[config.mk]
export PLATFORM = ihp-sg13g2
export DESIGN_NAME = mesh_local_port
export DESIGN_NICKNAME = d
export VERILOG_FILES = /design/src/rtl/mesh_local_port.sv
export SDC_FILE = /design/constraint.sdc
export NUM_CORES = 1
export LEC_CHECK = 0
export BUFFER_PORTS_ARGS = -buffer_cell sg13g2_buf_2
export CORE_MARGIN = 20
export CORE_UTILIZATION = 50
export CTS_BUF_LIST = sg13g2_buf_8
export CTS_CLUSTER_DIAMETER = 60
export DETAILED_ROUTE_END_ITERATION = 7
export PLACE_DENSITY = 0.74
export SLEW_MARGIN = 20
export SYNTH_ARGS = -nofsm -noshare
export SYNTH_HDL_FRONTEND = slang
export SYNTH_SLANG_ARGS = --single-unit
[constraint.sdc]
create_clock -name clk -period 2.82 [get_ports clk]
set_clock_uncertainty 0.2 [all_clocks]
set_input_delay 0.564 -clock clk [delete_from_list [all_inputs] [get_ports clk]]
set_output_delay 0.564 -clock clk [all_outputs]
set_load 0.03 [all_outputs]
[src/rtl/mesh_local_port.sv]
// Router-side endpoint of the PE<->mesh local port.
// Buffers PE flits toward the router and router flits toward the PE.
module mesh_local_port #(
  parameter int FLIT_LENGTH = 72,
  parameter int IN_DEPTH    = 4,
  parameter int OUT_DEPTH   = 4
) (
  input  logic                   clk,
  input  logic                   rst,
  input  logic [2:0]             lx,
  input  logic [2:0]             ly,
  input  logic                   reqin,
  output logic                   ackin,
  input  logic [FLIT_LENGTH-1:0] datain,
  output logic                   reqout,
  input  logic                   ackout,
  output logic [FLIT_LENGTH-1:0] dataout,
  output logic                   inj_valid,
  input  logic                   inj_ready,
  output logic [FLIT_LENGTH-1:0] inj_flit,
  input  logic                   ej_valid,
  output logic                   ej_ready,
  input  logic [FLIT_LENGTH-1:0] ej_flit,
  output logic [15:0]            cnt_in,
  output logic [15:0]            cnt_out
);

  localparam int W  = FLIT_LENGTH;
  localparam int IA = $clog2(IN_DEPTH);
  localparam int OA = $clog2(OUT_DEPTH);

  logic [W-1:0] in_mem  [IN_DEPTH];
  logic [W-1:0] out_mem [OUT_DEPTH];
  logic [IA:0]  in_wp, in_rp;
  logic [OA:0]  out_wp, out_rp;

  logic         in_empty, in_full;
  logic         out_empty, out_full;
  logic [W-1:0] in_head, out_head;
  logic         is_local;
  logic         in_push, in_pop;
  logic         ej_push, lb_push;
  logic         out_push, out_pop;
  logic [W-1:0] out_din;

  assign in_empty = (in_wp == in_rp);
  assign in_full  = (in_wp[IA] != in_rp[IA]) &&
                    (in_wp[IA-1:0] == in_rp[IA-1:0]);
  assign out_empty = (out_wp == out_rp);
  assign out_full  = (out_wp[OA] != out_rp[OA]) &&
                     (out_wp[OA-1:0] == out_rp[OA-1:0]);

  assign in_head  = in_mem[in_rp[IA-1:0]];
  assign out_head = out_mem[out_rp[OA-1:0]];

  assign is_local = (in_head[W-1:W-3] == lx) &&
                    (in_head[W-4:W-6] == ly);

  assign ackin   = reqin & ~in_full & ~rst;
  assign in_push = reqin & ackin;

  assign inj_valid = ~in_empty & ~is_local;
  assign inj_flit  = in_head;

  // Router ejection always wins the single egress write port
  assign ej_ready = ~out_full;
  assign ej_push  = ej_valid & ej_ready;
  assign lb_push  = ~in_empty & is_local & ~ej_valid & ~out_full;

  assign in_pop   = (inj_valid & inj_ready) | lb_push;
  assign out_push = ej_push | lb_push;
  assign out_din  = ej_push ? ej_flit : in_head;

  assign reqout  = ~out_empty;
  assign dataout = out_empty ? '0 : out_head;
  assign out_pop = reqout & ackout;

  always_ff @(posedge clk) begin
    if (in_push) in_mem[in_wp[IA-1:0]] <= datain;
    if (out_push) out_mem[out_wp[OA-1:0]] <= out_din;
  end

  always_ff @(posedge clk or posedge rst) begin
    if (rst) begin
      in_wp   <= '0;
      in_rp   <= '0;
      out_wp  <= '0;
      out_rp  <= '0;
      cnt_in  <= '0;
      cnt_out <= '0;
    end else begin
      if (in_push) begin
        in_wp  <= in_wp + {{IA{1'b0}}, 1'b1};
        cnt_in <= cnt_in + 16'd1;
      end
      if (in_pop) in_rp <= in_rp + {{IA{1'b0}}, 1'b1};
      if (out_push) out_wp <= out_wp + {{OA{1'b0}}, 1'b1};
      if (out_pop) begin
        out_rp  <= out_rp + {{OA{1'b0}}, 1'b1};
        cnt_out <= cnt_out + 16'd1;
      end
    end
  end

endmodule

Word level (Yosys, flattened, before mapping):

Memories as Yosys holds them, arrays and structs flattened.
Index checks and enable logic that the tools add are counted.

* bits in registers: 44
* bits in writable memories: 576
* logic and storage cells: 50
* memories kept: 2
* input port bits: 156

Memories
* in_mem: depth 4, width 72, read ports 1, clocked after Yosys merged registers in 0, wr ports 1, line 32 `logic [W-1:0] in_mem [IN_DEPTH];`
* out_mem: depth 4, width 72, read ports 1, clocked after Yosys merged registers in 0, wr ports 1, line 33 `logic [W-1:0] out_mem [OUT_DEPTH];`

* bitwise operators: 19
* mux-type cells: 6
* equality and inequality tests: 8
* $add $sub $neg: 6
* reduce and logical (&&, ||, !) cells: 3

Operators by type and width (number)
* $mux 72: 2
* $add 16x1->16 const B: 2
* $add 3x1->3 const B: 4
* $eq 3x3->1: 4
* $and 1x1->1: 10
* $not 1->1: 7
* $eq 2x2->1: 2
* $mux 1: 4
* $logic_and 1x1->1: 3
* $ne 1x1->1: 2
* $or 1x1->1: 2

Logic depth before layout (Yosys ltp):

Gate-level depths: netlist (run 1).
An unclocked memory read counts as a cell.

* depth after elaboration: 9
* gate-level depth with buffers: 12
* depth with buffers taken out: 6

Least setup slack after synthesis (run 1):

OpenSTA, ideal clock, no wires.

* path kind: in2reg
* start: in rst
* end: mem in_mem[1][10] (netlist name)
* stages: 9
* path buffers: 3
* library setup time: 122 ps
* slack: 214 ps
* arrival time: 2285 ps
* path through: inv_1 nand2_1 nor2_1 buf_2 nand2_1 nor2_1 buf_2 buf_2 mux2_1

* cells in the longest elaborated chain, start to end: 5

Ends and longest elaborated chain
* start, declared: line 9 `input logic rst,`
* $not 1->1: line 59 `assign ackin = reqin & ~in_full & ~rst;`
* $and 1x1->1: line 59
* named net ackin: line 13 `output logic ackin,`
* $and 1x1->1: line 60 `assign in_push = reqin & ackin;`
* $mux 1: line 79 `if (in_push) in_mem[in_wp[IA-1:0]] <= datain;`
* $mux 1 (not written as such): line 79
* end, declared: line 32

The timed path passes the listed nets, and every way through them passes these cells.

Worst setup path in the final report (run 1):

* start: reg in_rp[0]
* end: out inj_flit[54]

* cells in the longest elaborated chain, start to end: 1

Ends and longest elaborated chain
* start, declared: line 34 `logic [IA:0] in_wp, in_rp;`
* start signal, assigned: line 96 `if (in_pop) in_rp <= in_rp + {{IA{1'b0}}, 1'b1};`
* $mem_v2 4x72
* end, declared: line 20 `output logic [FLIT_LENGTH-1:0] inj_flit,`

Every way passes these cells.

==> flow_summary.json, run 1 <==
{
  "cp_common_cell": "buf_2",
  "cts_max_level": 4,
  "core-area_um2": 103000,
  "dr.pass1.iters": 4,
  "synth-simple-area-share_pct": 2.55,
  "crit_slowest_cell": "dfrbpq_1",
  "path_class": "flop to output port",
  "antenna_left": 0,
  "grt-ovfl-total": 0,
  "wire_per_inst_um": 34.4,
  "antenna_found_initial": 1,
  "drv_fanout": 1,
  "yosys.area.top_type": "dfrbpq_1",
  "synth.top_cell.area_share_pct": 58.1,
  "cp_max_fo": 8,
  "finalCritPeriodShare_pct": 95.1,
  "hold_slack_ns": 0.0772,
  "dpl.hpwl_mm": 78.0,
  "synthTopCellsByArea": "dfrbpq_1 58%, mux2_1 23%, mux4_1 11%, buf_16 2.5%, and2_1 1.4%",
  "hold_viol_final": 0,
  "yosys_warnings": 1,
  "status": "finished with violations",
  "clk_latency_ns": 0.39,
  "antenna_cells": 0,
  "initialDrtViolationCount": 652,
  "total_power_mw": 40.1,
  "dieArea_um2": 132000,
  "synthXorXnorAreaFrac_pct": 1.56,
  "io_pins": 336,
  "post_cts_resize_count": 7,
  "ir_worst_vdd_mv": 6.25,
  "period_needed_ns": 2.68,
  "slew_viol_final": 0,
  "violations": "fanout limit",
  "first_global_vias": 18900,
  "grt_pass1_wl_mm": 148,
  "grt_use_total_pct": 9.74,
  "drv_cap": 0,
  "grt_start_max_net_pins": 17,
  "crit_path_max_incr_delay_ns": 0.33,
  "critPathArrivalTime_ns": 1.92,
  "drc_errors": 0,
  "tightestPinTransition_ns": 0.424,
  "tap_cells": 0,
  "end_kind": "output port",
  "reg2reg_from": "in_rp[0]",
  "initial_core_util_pct": 50.9,
  "synth.distinct_cells": 29,
  "setup_tns_ns": 0,
  "die_width_um": 363,
  "min_from": "cnt_in[15]",
  "hp-class": "flop to flop",
  "clkSlewWorstSetupHoldPaths_ns": 0.03,
  "cts_sinks": 620,
  "worst_setup_path_start_kind": "flop",
  "seq_area_frac_synth_pct": 58.1,
  "wirelength_mm": 99.3,
  "synthCells": 1766,
  "dr_total_vias": 16700,
  "synth_comb_area_leader": "multiplexers",
  "cp_top_family": "buffers and inverters",
  "postSynthAreaPerCell_um2": 29.6,
  "hold_buffers": 0,
  "placed_cell_area_um2": 58900,
  "synth_most_common_cell": "mux2_1",
  "routed_via_density": 5.81,
  "fin_nets": 3006,
  "crit_required_ns": 2.06,
  "p_per_area_nw_per_um2": 648,
  "synth_mux_area_share_pct": 33.0,
  "drive_gt1_share_pct": 18.7,
  "synth-seq-cells": 620,
  "ctsRootBufferMaster": "buf_8",
  "ys_top_cells_by_count": "648 x mux2_1, 620 x dfrbpq_1, 144 x mux4_1",
  "row_count": 84,
  "die_y_um": 363,
  "tritoncts": "built",
  "syn-cell-area_um2": 52300,
  "cts_buffer_depth": 3,
  "areaGrowthSynthToFinish_pct": 18.4,
  "setup.worst_path.start": "in_rp[0]",
  "power_leakage_nw": 2980,
  "synth-compound-area-share_pct": 0.146,
  "rsz0062_at_grt": "false",
  "slew-limit-headroom_pct": 83.1,
  "path_buf_inv": 4,
  "stdcell_area_um2": 61900,
  "cts_setup_buffers": 0,
  "finalSetupViolations": 0,
  "path_cells": "buf_2 > buf_2 > buf_1 > mux4_1 > buf_2",
  "gp_congestion": 0.556,
  "cts_inserted_buffers": 102,
  "io_buffers": 335,
  "max_freq_mhz": 373,
  "ys.flop_type": "dfrbpq_1"
}
## registers in the layout (all words and copies together) (netlist names)
signal   flops
out_wp       3
in_rp        3
in_wp        3
in_mem     288
out_mem    288
cnt_out     16
out_rp       3
cnt_in      16
## cell families after synthesis
logic type / count (synthesis)
and+or+nand+nor: 142
AOI/OAI and AO/OA: 8
xor gates and xnor gates: 56
muxes: 792
other: 1
DFF: 620
buffers and inverters: 147
## routing by layer
metal / vias to the layer above / routed length [um] / global-route usage (%)
Metal1: 8769 / - / -
Metal2: 7830 / 52800 / 23.3
Metal4: 2 / 1130 / 0.189
Metal3: 145 / 45400 / 16.1
Metal5: - / 14 / 0
## path summary, 6_finish.rpt
| kind | endpoint | slack (ns) | cells past startpoint |
|---|---|---|---|
| min | cnt_in[15] | 0.08 | 1 |
| min in group asynchronous | cnt_out[15] | 0.29 | 2 |
| max | inj_flit[54] | 0.14 | 5 |
| max reg2reg | out_mem[2][6] | 0.31 | 8 |
| max in group asynchronous | in_rp[1] | 1.57 | 4 |
| min reg2reg | cnt_in[15] | 0.08 | 1 |
## cell type report
cell class	count	area, um^2
Inverter	6	32.7
Clock inverter	20	154
Sequential cell	620	30400
Multi-Input combinational cell	998	19500
Fill cell	4896	40700
Clock buffer	118	2780
Timing Repair Buffer	546	4880
Tie cell	576	4180
## cell usage in the layout, fill, tap and decap left out, types with 15 or more instances in the layout
| master | n |
|---|---|
| mux2_1 | 648 |
| dfrbpq_1 | 620 |
| tiehi | 576 |
| buf_2 | 387 |
| mux4_1 | 144 |
| buf_1 | 140 |
| buf_8 | 123 |
| and2_1 | 80 |
| xnor2_1 | 43 |
| nand2_1 | 15 |
## metrics by stage
| stage | std cells | utilization, % | setup slack, ns |
|---|---|---|---|
| 2_1_floorplan | 2341 | - | 0.214 |
| 5_1_grt | 2884 | 60.3 | 0.0111 |
| 3_5_place_dp | 2746 | 57.4 | 0.161 |
| 6_report | 2884 | 60.3 | 0.137 |
| 4_1_cts | 2884 | 60.3 | 0.000465 |
| 3_3_place_gp | 2746 | 57.4 | 0.218 |
## where the power goes
group	switching, mW	internal, mW	total (mW)
Sequential	1.56	17.8	19.4
Clock	2.31	3.11	5.42
Combinational	7.48	7.80	15.3
No activity file was read; power rests on OpenSTA's default activity.
==> run 2: changes to the inputs <==
- CORE_UTILIZATION: 50 -> 55
- CTS_CLUSTER_DIAMETER: 60 -> not set
- PLACE_DENSITY: 0.74 -> 0.8
- SETUP_SLACK_MARGIN: not set -> 0.15
==> flow_summary.json, run 2 (synthesized netlist as in run 1, its figures left out) <==
{
  "finalCritPeriodShare_pct": 91.2,
  "clk_latency_ns": 0.38,
  "grt_use_total_pct": 10.3,
  "period_needed_ns": 2.57,
  "row_count": 80,
  "drv_cap": 0,
  "drive_gt1_share_pct": 17.8,
  "setup_tns_ns": 0,
  "crit_slowest_cell": "mux4_1",
  "p_switching_mw": 11.2,
  "status": "finished with violations",
  "reg2reg_from": "in_rp[0]",
  "slew-limit-headroom_pct": 80.7,
  "power_leakage_nw": 2440,
  "grt-ovfl-total": 0,
  "dieArea_um2": 121000,
  "initialDrtViolationCount": 691,
  "routed_via_density": 5.88,
  "whs_endpoint": "cnt_in[15]",
  "finalSetupViolations": 0,
  "dr_total_vias": 16600,
  "tightestPinTransition_ns": 0.485,
  "cp_max_fo": 8,
  "tritoncts": "built",
  "io_buffers": 335,
  "drc_errors": 0,
  "critPathArrivalTime_ns": 1.81,
  "initial_core_util_pct": 56.2,
  "first_global_vias": 18800,
  "ir_worst_vdd_mv": 12.2,
  "final_cell_mix": "648 x mux2_1, 619 x dfrbpq_1, 576 x tiehi",
  "end_kind": "output port",
  "core-area_um2": 93000,
  "r2r_end": "out_mem[0][38]",
  "crit_path_max_incr_delay_ns": 0.29,
  "layout_commonest_cell": "mux2_1",
  "fin_nets": 2985,
  "path_buf_inv": 3,
  "path_cells": "buf_4 > buf_1 > mux4_1 > xnor2_1 > nand2_1 > or2_1 > and2_1 > buf_2",
  "hold_buffers": 0,
  "internal_power_mw": 28.1,
  "crit_required_ns": 2.06,
  "tap_cells": 0,
  "sequentialPowerShare_pct": 49.3,
  "grt_pass1_wl_mm": 145,
  "rsz0062_at_grt": "true",
  "violations": "fanout limit",
  "dpl.hpwl_mm": 76.9,
  "hold_viol_final": 0,
  "slew_viol_final": 0,
  "pre_cts_ws_ns": 0.300,
  "grt_start_max_net_pins": 17,
  "clockPowerShare_pct": 11.9,
  "antenna_cells": 0,
  "cts_inserted_buffers": 95,
  "clkSlewWorstSetupHoldPaths_ns": 0.03,
  "areaGrowthSynthToFinish_pct": 16.9,
  "combPwrFrac_pct": 38.9,
  "sw_frac_of_total_pct": 28.5,
  "path_class": "flop to output port",
  "ctsRootBufferMaster": "buf_8",
  "hold-path-cell-count": 1,
  "die_width_um": 348,
  "min_from": "cnt_in[15]",
  "dr.pass1.iters": 4,
  "wirelength_mm": 97.4,
  "antenna_left": 0,
  "die_y_um": 348,
  "worst_setup_path_start_kind": "flop",
  "cp_top_family": "buffers and inverters",
  "io_pins": 336,
  "antenna_found_initial": 0,
  "cts_max_level": 4,
  "n_fill_cell": 4091,
  "rrSetupSlack_ns": 0.30,
  "cts_buffer_depth": 3,
  "reg2reg_depth": 9,
  "drv_fanout": 1,
  "p_per_area_nw_per_um2": 644,
  "gp_congestion": 0.541,
  "max_freq_mhz": 389,
  "cts_sinks": 620,
  "fin_ws_ns": 0.247,
  "wire_per_inst_um": 34.4,
  "hp-class": "flop to flop"
}
[run 2: cell types whose count changed in the layout (fill, tap and decap cells not counted), sizes merged]
| cell | before | now |
|---|---|---|
| buf | 664 | 629 |
| inv | 26 | 7 |
[run 2: metal layers]
layer	wire, um	GRT usage [%]	part of all wire [%]
Metal5	29	0	0.030
Metal3	43200	16.7	44
Metal2	53100	25.3	55
Metal4	1100	0.0382	1.1
[run 2: through the flow]
stage	hold slack, ns	total power, mW	instance area [um^2]	std cells	utilization (%)
finish	0.0831	39.3	61100	2830	65.6
global route	0.102	41.0	61100	2830	65.6
CTS	0.0896	39.5	61000	2830	65.6
detailed placement	0.0782	34.8	58700	2728	63.1
global placement	0.0718	34.4	58700	2728	63.1
floorplan	0.0683	30.4	56400	2341	-
[run 2: power groups by stage]
stage          clock [mW]  sequential [mW]  combinational (mW)
2_1_floorplan           0             18.9                11.6
3_5_place_dp            0             19.5                15.3
5_1_grt              5.02             19.7                16.3
3_3_place_gp            0             19.3                15.1
6_report             4.67             19.4                15.3
4_1_cts              4.71             19.4                15.4
[run 2: repair_timing]
item | 4_1_cts | 5_1_grt
endpoints found under the setup margin | 99 | 80
pin swaps | 1 | 0
resized for setup | 14 | 10
setup buffers | 4 | 0
[run 2: worst max path at each step]
stage / startpoint / endpoint / slack [ns] / cells after the start
floorplan: rst / in_mem[1][10] / 0.21 / 9
global placement: rst / in_mem[2][65] / 0.37 / 9
detailed placement: in_rp[0] / out_mem[0][38] / 0.30 / 9
CTS: out_rp[0] / dataout[53] / 0.16 / 5
global route: in_rp[0] / inj_valid / 0.11 / 8
finish: in_rp[0] / inj_valid / 0.25 / 8
[run 2: layout make-up]
class | count | area (um^2) | share of cell area, %
flip-flops and latches | 620 | 30400 | 49.7
multi-input cells | 998 | 19500 | 31.9
clock buffers | 97 | 2290 | 3.75
inverters | 6 | 32.7 | 0.0535
tie cells | 576 | 4180 | 6.84
repair buffers | 532 | 4720 | 7.73
clock inverters | 1 | 10.9 | 0.0178
==> run 3: changes to the inputs <==
- CORE_UTILIZATION: 55 -> 54
- PLACE_DENSITY: 0.8 -> 0.82
- clock period: 2.82 -> 2.2 ns (I/O delays scaled with it)
==> flow_summary.json, run 3 (synthesized netlist as in run 1, its figures left out) <==
{
  "status": "finished with violations",
  "violations": "fanout limit, setup timing",
  "io_buffers": 335,
  "cts_sinks": 620,
  "grt-ovfl-total": 0,
  "drv_cap": 0,
  "combPwrFrac_pct": 45.1,
  "wirelength_mm": 109,
  "slew_viol_final": 0,
  "worst_setup_path_start_kind": "flop",
  "dp.cells": 2764,
  "drv_fanout": 1,
  "tightestPinTransition_ns": 0.349,
  "antenna_left": 0,
  "areaGrowthSynthToFinish_pct": 29.5,
  "wire_per_inst_um": 36.7,
  "reg2reg_from": "in_rp[0]",
  "initialDrtViolationCount": 820,
  "p_switching_mw": 15.7,
  "cts_inserted_buffers": 95,
  "grt_use_total_pct": 11.0,
  "antenna_found_initial": 0,
  "dr_total_vias": 17700,
  "wl_metal2_mm": 57.6,
  "r2r_end": "out_mem[0][67]",
  "die_y_um": 351,
  "cp_common_cell": "buf_16",
  "fin_nets": 3138,
  "rsz0062_at_grt": "true",
  "routed_via_density": 5.94,
  "clkSlewWorstSetupHoldPaths_ns": 0.04,
  "pre_cts_ws_ns": -0.327,
  "total_power_mw": 56.5,
  "hold_slack_ns": 0.0734,
  "finalCritPeriodShare_pct": 108,
  "crit_path_max_incr_delay_ns": 0.27,
  "wl_metal4_mm": 1.58,
  "setup.worst_path.start": "in_rp[0]",
  "max_freq_mhz": 421,
  "reg2reg_depth": 15,
  "sequentialPowerShare_pct": 44.1,
  "internal_power_mw": 40.8,
  "critPathArrivalTime_ns": 2.43,
  "grt_pass1_wl_mm": 155,
  "initial_core_util_pct": 55.0,
  "slew-limit-headroom_pct": 86.1,
  "setup_tns_ns": -31.27,
  "post-route-util_pct": 71.2,
  "end_kind": "flop",
  "crit_slowest_cell": "mux4_1",
  "hp-class": "input port to flop",
  "path_cells": "buf_16 > mux4_1 > xnor2_1 > nand4_1 > buf_1 > buf_1 > buf_1 > nor4_2 > buf_2 > o21ai_1 > buf_8 > buf_16 > buf_16 > buf_16 > mux2_1",
  "dr.pass1.iters": 4,
  "ctsRootBufferMaster": "buf_8",
  "cts_max_level": 4,
  "gp_congestion": 0.543,
  "fin_ws_ns": -0.176,
  "hold_viol_final": 0,
  "row_count": 81,
  "layout_commonest_cell": "mux2_1",
  "drc_errors": 0,
  "period_needed_ns": 2.38,
  "rrSetupSlack_ns": -0.18,
  "clockPowerShare_pct": 10.8,
  "stdcell_area_um2": 67700,
  "wl_metal3_mm": 50.2,
  "drive_gt1_share_pct": 23.2,
  "final_cells": 2983,
  "crit_path_end": "out_mem[0][67]",
  "cts_buffer_depth": 3,
  "io_pins": 336,
  "finalSetupViolations": 297,
  "grt_start_max_net_pins": 17,
  "ir_worst_vdd_mv": 12.5,
  "antenna_cells": 0,
  "first_global_vias": 19400,
  "clk_latency_ns": 0.38,
  "cp_max_fo": 8,
  "core-area_um2": 95100,
  "path_class": "flop to flop",
  "power_leakage_nw": 2380,
  "tap_cells": 0,
  "sw_frac_of_total_pct": 27.8,
  "placed_cell_area_um2": 59500,
  "tritoncts": "built",
  "die_width_um": 351,
  "final_cell_mix": "648 x mux2_1, 613 x dfrbpq_1, 576 x tiehi",
  "crit_required_ns": 2.25,
  "dieArea_um2": 123000,
  "p_per_area_nw_per_um2": 835,
  "dpl.hpwl_mm": 78.0
}
run 3: area by class of cell:
cell class	instances	area, um^2
clock buffer	97	2290
inverter	6	38.1
timing repair buffer	685	11300
multi-input combinational	998	19500
clock inverter	1	10.9
sequential	620	30400
tie	576	4180
fill	3540	27400
run 3: worst min path at each step:
stage,cells after the start,startpoint,to
after detailed placement,1,cnt_out[15],cnt_out[15]
after global placement,1,cnt_in[15],cnt_in[15]
after CTS,2,datain[4],in_mem[2][4]
after global routing,2,datain[26],in_mem[3][26]
final,2,datain[3],in_mem[1][3]
after floorplan,1,out_rp[2],out_rp[2]
run 3: worst max-delay path, delay by kind of cell, from the launching register on:
| kind | cells | cell delay [ns] |
|---|---|---|
| compound gates | 1 | 0.15 |
| xor+xnor | 1 | 0.12 |
| buf+inv | 9 | 0.88 |
| flops | 1 | 0.22 |
| mux | 2 | 0.42 |
| simple gates | 2 | 0.27 |
run 3: what timing repair did:
item / 4_1_cts / 5_1_grt
cloned: 0 / 0
resized for setup: 392 / 159
setup endpoints to repair: 521 / 442
pin swaps: 13 / 12
hold buffers: 0 / 3
hold endpoints to repair: 0 / 5
setup buffers: 62 / 58
run 3: power groups by stage:
| stage | sequential (mW) | combinational, mW | clock, mW |
|---|---|---|---|
| floorplan | 24.2 | 14.8 | 0 |
| global placement | 24.7 | 19.5 | 0 |
| detailed placement | 25.0 | 19.9 | 0 |
| CTS | 24.8 | 23.5 | 6.09 |
| global route | 25.3 | 26.8 | 6.53 |
| finish | 24.9 | 25.5 | 6.10 |
run 3: layer usage:
layer / GRT usage [%] / part of all wire [%] / up-vias
Metal1: - / - / 9024
Metal2: 25.8 / 53 / 8480
Metal3: 18.8 / 46 / 227
Metal4: 0 / 1.4 / 0
Metal5: 0 / 0 / -
